## src/rtl/scs8hd_and3b_sweep_ctl.sv

```systemverilog
// Exhaustive 8-vector sweep controller for the and3b cell (X = !AN & B & C).
// Drives AN/B/C, waits a settle time, checks X and records errors.
module scs8hd_and3b_sweep_ctl #(
  parameter int SETTLE_CYCLES = 2,
  parameter int LOOPS         = 1,
  parameter int ERR_W         = 8
) (
  input  logic             CLK,
  input  logic             RESETB,
  input  logic             START,
  input  logic             ABORT,
  input  logic             X_OBS,
  output logic             AN_DRV,
  output logic             B_DRV,
  output logic             C_DRV,
  output logic [2:0]       VEC_IDX,
  output logic             BUSY,
  output logic             DONE,
  output logic             PASS,
  output logic [ERR_W-1:0] ERR_CNT,
  output logic             FAIL_VALID,
  output logic [2:0]       FAIL_VEC
);

  typedef enum logic [2:0] {
    S_IDLE,
    S_APPLY,
    S_SETTLE,
    S_CHECK,
    S_DONE
  } state_e;

  localparam int CW = (SETTLE_CYCLES > 0) ?
                      $clog2(SETTLE_CYCLES + 1) : 1;
  localparam int LW = (LOOPS > 1) ? $clog2(LOOPS) : 1;
  localparam logic [CW-1:0] SETTLE_LD = CW'(SETTLE_CYCLES);
  localparam logic [LW-1:0] LOOP_LAST = LW'(LOOPS - 1);
  localparam bit HAS_SETTLE = (SETTLE_CYCLES > 0);

  state_e           state_q, state_d;
  logic [2:0]       vec_q, vec_d;
  logic [LW-1:0]    loop_q, loop_d;
  logic [CW-1:0]    cnt_q, cnt_d;
  logic [ERR_W-1:0] err_q, err_d;
  logic             fval_q, fval_d;
  logic [2:0]       fvec_q, fvec_d;
  logic             done_q, done_d;
  logic             pass_q, pass_d;
  logic             busy_q, busy_d;

  logic go;
  logic expect_x;
  logic mismatch;
  logic last_vec;
  logic last_loop;

  assign go        = START & ~ABORT;
  assign expect_x  = ~vec_q[2] & vec_q[1] & vec_q[0];
  assign mismatch  = (X_OBS != expect_x);
  assign last_vec  = (vec_q == 3'd7);
  assign last_loop = (loop_q == LOOP_LAST);

  always_ff @(posedge CLK) begin
    if (!RESETB) begin
      state_q <= S_IDLE;
    end else begin
      state_q <= state_d;
    end
  end

  always_comb begin
    state_d = state_q;
    unique case (state_q)
      S_IDLE, S_DONE: begin
        if (go) state_d = S_APPLY;
      end
      S_APPLY: begin
        if (ABORT)           state_d = S_IDLE;
        else if (HAS_SETTLE) state_d = S_SETTLE;
        else                 state_d = S_CHECK;
      end
      S_SETTLE: begin
        if (ABORT)             state_d = S_IDLE;
        else if (cnt_q <= CW'(1)) state_d = S_CHECK;
      end
      S_CHECK: begin
        if (ABORT)                       state_d = S_IDLE;
        else if (last_vec && last_loop)  state_d = S_DONE;
        else                             state_d = S_APPLY;
      end
      default: state_d = S_IDLE;
    endcase
  end

  always_comb begin
    vec_d  = vec_q;
    loop_d = loop_q;
    cnt_d  = cnt_q;
    err_d  = err_q;
    fval_d = fval_q;
    fvec_d = fvec_q;
    done_d = done_q;
    pass_d = pass_q;
    unique case (state_q)
      S_IDLE, S_DONE: begin
        if (go) begin
          vec_d  = '0;
          loop_d = '0;
          err_d  = '0;
          fval_d = 1'b0;
          fvec_d = '0;
          done_d = 1'b0;
          pass_d = 1'b0;
        end
      end
      S_APPLY: begin
        cnt_d = SETTLE_LD;
        if (ABORT) vec_d = '0;
      end
      S_SETTLE: begin
        cnt_d = cnt_q - CW'(1);
        if (ABORT) vec_d = '0;
      end
      S_CHECK: begin
        if (ABORT) begin
          vec_d = '0;
        end else begin
          if (mismatch) begin
            if (err_q != '1) err_d = err_q + ERR_W'(1);
            if (!fval_q) begin
              fval_d = 1'b1;
              fvec_d = vec_q;
            end
          end
          vec_d = vec_q + 3'd1;
          if (last_vec) begin
            if (last_loop) begin
              done_d = 1'b1;
              pass_d = (err_d == '0);
            end else begin
              loop_d = loop_q + LW'(1);
            end
          end
        end
      end
      default: vec_d = '0;
    endcase
    busy_d = (state_d == S_APPLY) ||
             (state_d == S_SETTLE) ||
             (state_d == S_CHECK);
  end

  always_ff @(posedge CLK) begin
    if (!RESETB) begin
      vec_q  <= '0;
      loop_q <= '0;
      cnt_q  <= '0;
      err_q  <= '0;
      fval_q <= 1'b0;
      fvec_q <= '0;
      done_q <= 1'b0;
      pass_q <= 1'b0;
      busy_q <= 1'b0;
    end else begin
      vec_q  <= vec_d;
      loop_q <= loop_d;
      cnt_q  <= cnt_d;
      err_q  <= err_d;
      fval_q <= fval_d;
      fvec_q <= fvec_d;
      done_q <= done_d;
      pass_q <= pass_d;
      busy_q <= busy_d;
    end
  end

  assign AN_DRV     = vec_q[2];
  assign B_DRV      = vec_q[1];
  assign C_DRV      = vec_q[0];
  assign VEC_IDX    = vec_q;
  assign BUSY       = busy_q;
  assign DONE       = done_q;
  assign PASS       = pass_q;
  assign ERR_CNT    = err_q;
  assign FAIL_VALID = fval_q;
  assign FAIL_VEC   = fvec_q;

endmodule

```

## config.mk

```make
export PLATFORM = asap7
export DESIGN_NAME = scs8hd_and3b_sweep_ctl
export DESIGN_NICKNAME = d
export VERILOG_FILES = /design/src/rtl/scs8hd_and3b_sweep_ctl.sv
export SDC_FILE = /design/constraint.sdc
export NUM_CORES = 1
export LEC_CHECK = 0
export ABC_CLOCK_PERIOD_IN_PS = 690
export BUFFER_PORTS_ARGS = -buffer_cell BUFx2_ASAP7_75t_R
export CORE_UTILIZATION = 55
export CORNER = TC
export DETAILED_ROUTE_END_ITERATION = 7
export GPL_TIMING_DRIVEN = 0
export PLACE_DENSITY = 0.79
export SLEW_MARGIN = 5
export SYNTH_ARGS = -nofsm -noshare
export SYNTH_HDL_FRONTEND = slang
export SYNTH_SLANG_ARGS = --single-unit
```

## constraint.sdc

```tcl
# times in ps, capacitances in fF
create_clock -name CLK -period 690 [get_ports CLK]
set_input_delay 34.5 -clock CLK [delete_from_list [all_inputs] [get_ports CLK]]
set_output_delay 34.5 -clock CLK [all_outputs]
set_load 1 [all_outputs]
```

==> results of run 1 <==
[worst max path at each step]
| stage | startpoint | end | slack (ps) | depth (start not counted) |
|---|---|---|---|---|
| 6_report | VEC_IDX[1] | PASS | 388 | 7 |
| 5_1_grt | VEC_IDX[1] | PASS | 384 | 7 |
| 4_1_cts | VEC_IDX[1] | PASS | 390 | 7 |
| 3_5_place_dp | VEC_IDX[1] | PASS | 394 | 7 |
| 3_3_place_gp | VEC_IDX[1] | PASS | 396 | 7 |
| 2_1_floorplan | VEC_IDX[1] | PASS | 409 | 7 |
[cells in the mapped netlist, types with 5 or more instances]
cell	n	area (µm²)
INVx1	24	1.050
DFFHQNx1	23	6.707
AO21x1	18	1.575
AND3x1	15	1.312
BUFx2	12	0.8748
OA21x2	12	1.225
AND2x2	10	0.8748
OR3x1	10	0.8748
NAND2x1	9	0.7873
NOR2x1	7	0.6124
OA211x2	6	0.6998
AND4x1	5	0.5103
OAI21x1	5	0.5832
OR2x2	5	0.4374
[flip-flops by register name, summed over array words and instances (netlist names)]
signal      count
state_q         3
FAIL_VALID      1
PASS            1
VEC_IDX         3
ERR_CNT         8
FAIL_VEC        3
BUSY            1
cnt_q           2
DONE            1
[kinds of logic after synthesis]
family                 Yosys count
AND/OR/NAND/NOR                 67
AO/OA/AOI/OAI                   50
flip-flops                      23
XOR/XNOR                         3
buffers and inverters           39
[final cells by class]
cell class,count,area (µm²),area share (%)
Multi-Input combinational cell,120,11.84,48.59
Sequential cell,23,6.707,27.53
Timing Repair Buffer,25,1.823,7.481
Tap cell,44,1.283,5.266
Buffer,14,1.166,4.788
Inverter,25,1.123,4.608
Clock buffer,4,0.4228,1.735
[report_power, final]
part | internal (mW) | total, mW | leakage, nW | switching [mW]
logic | 0.00351 | 0.00790 | 19.0 | 0.00438
clock network | 0.0106 | 0.0231 | 0.512 | 0.0125
registers | 0.0398 | 0.0401 | 5.05 | 0.000352
total | 0.0538 | 0.0711 | 24.6 | 0.0173
[layer usage]
metal / track usage, % / part of all wire (%) / up-vias
M1: - / - / 676
M5: 3.119 / 4.1 / 0
M6: 0 / 0 / 0
M2: 16.00 / 35 / 869
M3: 17.51 / 52 / 116
M7: 0 / 0 / -
M4: 1.920 / 8.5 / 20
[metrics by stage]
stage	instances	hold WS (ps)	setup WS, ps
after floorplan	182	39.21	408.7
after global placement	251	63.58	395.9
after CTS	255	2.567	389.6
final	255	3.671	387.5
after detailed placement	251	64.60	394.0
after global routing	255	1.853	384.0
==> results.yml, run 1 <==
outcome:
  status: "finished, final reports clean"
pwr:
  power_uw: 71.13
  power_leakage_nw: 24.60
  power_density_mw_per_mm2: 2920
  ir_worst_vdd_mv: 0.9917
logic_synthesis:
  syn-num-nets: 187
  ys_seq_area_share_pct: 32.19
  synthesis.area_um2: 20.84
  synth_comb_area_leader: "simple AND/OR/NAND/NOR gates"
  ys.flop_type: "DFFHQNx1"
  async_reset_ff_share_pct: 0
  synthAdderAreaFrac_pct: 0
  syn_avg_cell_area_um2: 0.1145
  synth-xor-area-share_pct: 2.309
  netlist_instances: 182
  synth.distinct_cells: 25
  synth-compound-area-share_pct: 25.26
  synth-simple-area-share_pct: 29.25
  yosysWarnings: 1
  synth_seq_cells: 23
setup_path:
  worst-setup-path-type: "reg -> reg"
  cp_max_fo: 8
  critPathBufInv: 1
  crit_required_ps: 741
  crit_chain: "OR2x2, OR3x1, AO21x1, BUFx6f, OA21x2, OA211x2, AO32x1"
  worstSetupStartpointType: "flip-flop"
  slowest_stage: "DFFHQNx1"
  endpoint_kind: "flip-flop"
  critPathTopFamily: "compound AO/OA/AOI/OAI gates"
  crit_arrival_ps: 354
  reg2reg_depth: 7
  r2r_start: "VEC_IDX[1]"
  r2r-end: "PASS"
  cp_slowest_stage_delay_ps: 81
  r2r_slack_ps: 388
timing:
  fin_crit_sh_pct: 43.84
  finalSetupViolCount: 0
  period_needed_ps: 302.5
  fin_skew_ps: 4.148
  fmax_ghz: 3.306
  max_slew_margin_pct: 80.92
  rsz0062_at_grt: "false"
  hold_violations: 0
  worst_pin_slew_ps: 61.06
  slew_violations: 0
  fin_tns_setup_ps: 0
clock_network:
  cts_hold_buffers: 0
  cts-htree-levels: 1
  clockBufferDepth: 2
  clock-sinks: 23
  root_buffer: "BUFx2"
  clk_latency_ps: 50
  post_cts_resize_count: 0
  cts_tree: "done"
  cts-buffers-inserted: 3
  cts.clk_slew.worst_paths_ps: 41
  cts_setup_buffers: 0
route:
  ant_nets: 0
  drcViolationCount: 0
  wl_m2_um: 145
  wl_per_cell_um: 1.624
  dr.pass1.iters: 2
  dr_total_vias: 1681
  drt_iter0_drc: 10
  wirelength_um: 414
  wl_m4_um: 35
  dr_wl_m3_um: 216
  vias_per_cell: 6.592
finish:
  fin_util_pct: 67.22
  areaGrowthSynthToFinish_pct: 16.93
  final_common_cell: "BUFx2"
  final_layout_size_suffix_gt1_share_pct: 37.91
  n_antenna_cell: 0
  layout_common_cells: "40 x BUFx2, 24 x INVx1, 23 x DFFHQNx1, 18 x AO21x1, 15 x AND3x1"
  finalNetCount: 217
  final_area_um2: 24.36
  fillers: 203
placement:
  detailed_place.area_um2: 23.94
  dpl.hpwl_um: 311.3
  routabilityCongestion: 0.4858
  io_buffers: 25
worst_hold_path:
  min_path_cells: 2
  whs_endpoint: "state_q[0]"
  hold_class: "in -> reg"
  min_from: "RESETB"
floorplanning:
  pin_count: 26
  die_area_um2: 66.49
  start_util_pct: 57.48
  die_h_um: 8.154
  num_rows: 22
  dieWidth_um: 8.154
  core_um2: 36.25
global_routing:
  grt.total_usage_pct: 7.964
  grt_max_degree: 14
  grt_pass1_vias: 1571
  grt.overflow.total: 0
  grt_pass1_wl_um: 686
flow_run:
  drv_cap: 0
(Power assumes the default switching activity.)
==> run 2, diff against run 1 <==
--- a/config.mk
+++ b/config.mk
@@ -5,13 +5,13 @@
 export SDC_FILE = /design/constraint.sdc
 export NUM_CORES = 1
 export LEC_CHECK = 0
-export ABC_CLOCK_PERIOD_IN_PS = 690
+export ABC_CLOCK_PERIOD_IN_PS = 268
 export BUFFER_PORTS_ARGS = -buffer_cell BUFx2_ASAP7_75t_R
-export CORE_UTILIZATION = 55
+export CORE_UTILIZATION = 51
 export CORNER = TC
 export DETAILED_ROUTE_END_ITERATION = 7
 export GPL_TIMING_DRIVEN = 0
-export PLACE_DENSITY = 0.79
+export PLACE_DENSITY = 0.77
 export SLEW_MARGIN = 5
 export SYNTH_ARGS = -nofsm -noshare
 export SYNTH_HDL_FRONTEND = slang
==> constraint.sdc (replaced) <==
# times in ps, capacitances in fF
create_clock -name CLK -period 268 [get_ports CLK]
set_input_delay 13.4 -clock CLK [delete_from_list [all_inputs] [get_ports CLK]]
set_output_delay 13.4 -clock CLK [all_outputs]
set_load 1 [all_outputs]
==> results.yml, run 2 (synthesized netlist as in run 1, its figures left out) <==
finish:
  fin_util_pct: 64.88
  final_common_cell: "BUFx2"
  largest_reg_flops: 8
  layout_common_cells: "40 x BUFx2, 23 x DFFHQNx1, 23 x INVx1, 17 x AO21x1, 14 x AND3x1"
  fillers: 217
  final_area_um2: 25.46
  final_layout_size_suffix_gt1_share_pct: 42.34
  finalNetCount: 228
  areaGrowthSynthToFinish_pct: 22.18
  n_antenna_cell: 0
clock_network:
  cts-htree-levels: 1
  clockBufferDepth: 2
  cts.clk_slew.worst_paths_ps: 43
  clk_latency_ps: 50
  cts_tree: "done"
  cts-buffers-inserted: 3
  root_buffer: "BUFx2"
  clock-sinks: 23
floorplanning:
  num_rows: 23
  pin_count: 26
  core_um2: 39.23
  start_util_pct: 53.10
  die_area_um2: 70.41
  dieWidth_um: 8.391
  die_h_um: 8.391
pwr:
  pwr-share-seq_pct: 55.9
  ir_worst_vdd_mv: 3.015
  pwr-share-comb_pct: 11.8
  switching_share_pct: 24.45
  p_sw_uw: 45.20
  power_leakage_nw: 26.75
  pwr-share-clk_pct: 32.4
  power_density_mw_per_mm2: 7263
  p_int_uw: 139.7
route:
  dr.pass1.iters: 2
  wl_per_cell_um: 1.619
  wl_m2_um: 168
  wirelength_um: 434
  vias_per_cell: 6.485
  dr_total_vias: 1738
  dr_wl_m3_um: 211
  ant_nets: 0
  wl_m4_um: 40
  drcViolationCount: 0
  drt_iter0_drc: 34
global_routing:
  grt_max_degree: 14
  grt_pass1_vias: 1652
  grt.overflow.total: 0
  grt_pass1_wl_um: 713
  grt.total_usage_pct: 7.927
setup_path:
  crit_required_ps: 318
  crit_arrival_ps: 328
  endpoint_kind: "flip-flop"
  worst-setup-path-type: "reg -> reg"
  slowest_stage: "DFFHQNx1"
  crit_chain: "OR2x2, OR3x1, AO21x1, BUFx6f, OA21x2, OA211x2, AO32x1"
  cp_slowest_stage_delay_ps: 69
  worstSetupStartpointType: "flip-flop"
  cp_max_fo: 7
outcome:
  status: "finished, violations left"
  violations: "setup timing"
timing:
  rsz0062_at_grt: "true"
  fin_tns_setup_ps: -22.52
  hold_violations: 0
  period_needed_ps: 278.1
  slew_violations: 0
  worst_pin_slew_ps: 56.93
  fmax_ghz: 3.595
  holdWs_ps: 12.38
  fin_crit_sh_pct: 103.8
  fin_ws_ps: -10.13
  max_slew_margin_pct: 82.21
  fin_skew_ps: 5.268
  finalSetupViolCount: 3
worst_hold_path:
  hold_class: "in -> reg"
placement:
  dp_slack_ps: -18.84
  io_buffers: 25
  routabilityCongestion: 0.4950
  dpl.hpwl_um: 315
  detailed_place.area_um2: 24.00
flow_run:
  drv_cap: 0
## run 2: path summary, 6_finish.rpt
check / startpoint / end / slack (ps) / cells after the start
setup / recovery: VEC_IDX[1] / PASS / -10 / 7
hold / removal: START / state_q[2] / 12 / 4
setup reg to reg: VEC_IDX[1] / PASS / -10 / 7
hold reg to reg: FAIL_VEC[0] / FAIL_VEC[0] / 69 / 2
## run 2: worst max-delay path: cells and delay by family (launching register included)
family | cells | cell delay [ps]
flops | 1 | 69
compound gates | 4 | 117
simple gates | 2 | 69
buf+inv | 1 | 21
## run 2: final cells by class
class	instances	area, µm²	share of cell area, %
Multi-Input combinational cell	120	11.87	46.62
Inverter	25	1.137	4.467
Buffer	14	1.254	4.926
Tap cell	46	1.341	5.269
Clock buffer	4	0.4228	1.661
Sequential cell	23	6.707	26.35
Timing Repair Buffer	36	2.726	10.71
## run 2: routing by layer
metal	vias to the layer above	share of wire [%]	GRT usage [%]
M1	698	-	-
M4	18	9.2	2.041
M3	107	49	16.92
M7	-	0	0
M2	915	39	17.46
M6	0	0	0
M5	0	2.8	1.953
## run 2: timing repair
action | CTS | global route
endpoints found under the setup margin | 10 | 10
pin swaps | 5 | 2
setup buffers | 7 | 0
hold buffers | 4 | 0
resized for setup | 5 | 3
cloned | 0 | 0
endpoints found under the hold margin | 2 | 0
## run 2: power groups by stage
stage               combinational, mW  clock, mW  sequential [mW]
floorplan                      0.0159          0            0.108
global placement               0.0200          0            0.108
detailed placement             0.0202          0            0.108
CTS                            0.0216     0.0604            0.103
global route                   0.0228     0.0633            0.103
finish                         0.0218     0.0599            0.103
## run 2: stage by stage
stage               std cells  power [mW]
finish                    268      0.1849
global route              268      0.1894
CTS                       268      0.1853
detailed placement        253      0.1282
global placement          253      0.1280
floorplan                 182      0.1238
==> run 3, diff against run 2 <==
--- a/config.mk
+++ b/config.mk
@@ -5,13 +5,13 @@
 export SDC_FILE = /design/constraint.sdc
 export NUM_CORES = 1
 export LEC_CHECK = 0
-export ABC_CLOCK_PERIOD_IN_PS = 268
+export ABC_CLOCK_PERIOD_IN_PS = 300
 export BUFFER_PORTS_ARGS = -buffer_cell BUFx2_ASAP7_75t_R
-export CORE_UTILIZATION = 51
+export CORE_UTILIZATION = 55
 export CORNER = TC
 export DETAILED_ROUTE_END_ITERATION = 7
 export GPL_TIMING_DRIVEN = 0
-export PLACE_DENSITY = 0.77
+export PLACE_DENSITY = 0.79
 export SLEW_MARGIN = 5
 export SYNTH_ARGS = -nofsm -noshare
 export SYNTH_HDL_FRONTEND = slang
==> constraint.sdc (replaced) <==
# times in ps, capacitances in fF
create_clock -name CLK -period 300 [get_ports CLK]
set_input_delay 15 -clock CLK [delete_from_list [all_inputs] [get_ports CLK]]
set_output_delay 15 -clock CLK [all_outputs]
set_load 1 [all_outputs]
==> results.yml, run 3 (synthesized netlist as in run 1, its figures left out) <==
outcome:
  status: "finished, final reports clean"
placement:
  io_buffers: 25
  dpl.hpwl_um: 311.3
  routabilityCongestion: 0.4858
  dp_slack_ps: 3.973
flow_run:
  drv_cap: 0
setup_path:
  cp_slowest_stage_delay_ps: 78
  worst-setup-path-type: "reg -> reg"
  slowest_stage: "DFFHQNx2"
  r2r-end: "PASS"
  crit_arrival_ps: 347
  r2r_start: "VEC_IDX[1]"
  reg2reg_depth: 7
  cp_max_fo: 8
  endpoint_kind: "flip-flop"
  crit_chain: "OR2x2, OR3x1, AO21x1, BUFx6f, OA21x2, OA211x2, AO32x1"
  crit_required_ps: 351
  r2r_slack_ps: 4
  critPathBufInv: 1
  critPathTopFamily: "compound AO/OA/AOI/OAI gates"
  worstSetupStartpointType: "flip-flop"
worst_hold_path:
  whs_endpoint: "state_q[1]"
  min_path_cells: 3
  min_from: "RESETB"
  hold_class: "in -> reg"
clock_network:
  cts.clk_slew.worst_paths_ps: 41
  cts-htree-levels: 1
  clock-sinks: 23
  cts-buffers-inserted: 3
  root_buffer: "BUFx2"
  clk_latency_ps: 50
  cts_tree: "done"
  clockBufferDepth: 2
timing:
  fin_skew_ps: 3.909
  finalSetupViolCount: 0
  worst_pin_slew_ps: 55.37
  period_needed_ps: 296.2
  hold_violations: 0
  fin_ws_ps: 3.818
  max_slew_margin_pct: 82.70
  fin_crit_sh_pct: 98.73
  fmax_ghz: 3.376
  rsz0062_at_grt: "false"
  slew_violations: 0
  fin_tns_setup_ps: 0
pwr:
  power_density_mw_per_mm2: 6628
  power_uw: 164.2
  ir_worst_vdd_mv: 2.301
  power_leakage_nw: 25.31
floorplanning:
  dieWidth_um: 8.154
  start_util_pct: 57.48
  die_h_um: 8.154
  die_area_um2: 66.49
  core_um2: 36.25
  num_rows: 22
  pin_count: 26
finish:
  largest_reg_flops: 8
  layout_common_cells: "43 x BUFx2, 24 x INVx1, 22 x DFFHQNx1, 18 x AO21x1, 15 x AND3x1"
  multiInputGateArea_um2: 11.84
  areaGrowthSynthToFinish_pct: 18.89
  final_common_cell: "BUFx2"
  ff_latch_area_um2: 6.721
  final_layout_size_suffix_gt1_share_pct: 39.81
  n_antenna_cell: 0
  finalNetCount: 222
  fillers: 207
global_routing:
  grt_pass1_vias: 1599
  grt_pass1_wl_um: 693
  grt.overflow.total: 0
  grt.total_usage_pct: 8.040
  grt_max_degree: 14
route:
  drcViolationCount: 0
  drt_iter0_drc: 1
  vias_per_cell: 6.619
  ant_nets: 0
  wirelength_um: 418
  dr.pass1.iters: 2
  wl_per_cell_um: 1.608
  dr_total_vias: 1721
run 3: layout make-up:
class	instances	share of cell area, %
Timing Repair Buffer	30	8.946
Tap cell	44	5.180
Inverter	25	4.532
Sequential cell	23	27.13
Clock buffer	4	1.707
Buffer	14	4.709
Multi-Input combinational cell	120	47.79
run 3: report_power, final:
group	leakage [nW]	internal [mW]	total [mW]	switching (mW)
registers	5.10	0.0914	0.0923	0.000804
logic	19.7	0.00855	0.0188	0.0102
clock network	0.512	0.0243	0.0531	0.0288
run 3: worst max path at each step:
| stage | startpoint | endpoint | slack, ps | depth (start not counted) |
|---|---|---|---|---|
| after detailed placement | VEC_IDX[1] | PASS | 4 | 7 |
| after floorplan | VEC_IDX[1] | PASS | 19 | 7 |
| after CTS | VEC_IDX[1] | PASS | 0.8 | 7 |
| final | VEC_IDX[1] | PASS | 4 | 7 |
| after global routing | VEC_IDX[0] | PASS | 0.3 | 7 |
| after global placement | VEC_IDX[1] | PASS | 6 | 7 |
run 3: metal layers:
metal	up-vias	wire, µm	global-route usage [%]
M2	905	145	15.95
M3	110	219	17.75
M4	20	35	1.981
M5	0	17	3.249
M6	0	0	0
M1	686	-	-
M7	-	0	0
run 3: worst min-delay path: stages:
cell and delay (ps):
BUFx2 15, BUFx2 22, AND4x1 20
run 3: per-stage QoR:
stage / hold WS [ps] / area, µm² / utilization, % / std cells
finish: 2.767 / 24.77 / 68.34 / 260
global route: 1.037 / 24.77 / 68.34 / 260
CTS: 0.5113 / 24.60 / 67.86 / 258
detailed placement: 45.10 / 23.94 / 66.05 / 251
global placement: 44.08 / 23.94 / 66.05 / 251
floorplan: 19.71 / 20.83 / - / 182
run 3: repair_timing:
| item | CTS | global route |
|---|---|---|
| gates resized for setup | 1 | 0 |
| endpoints found under the setup margin | 1 | 2 |
| hold endpoints to repair | 2 | 0 |
| setup buffers | 0 | 2 |
| hold buffers | 3 | 0 |
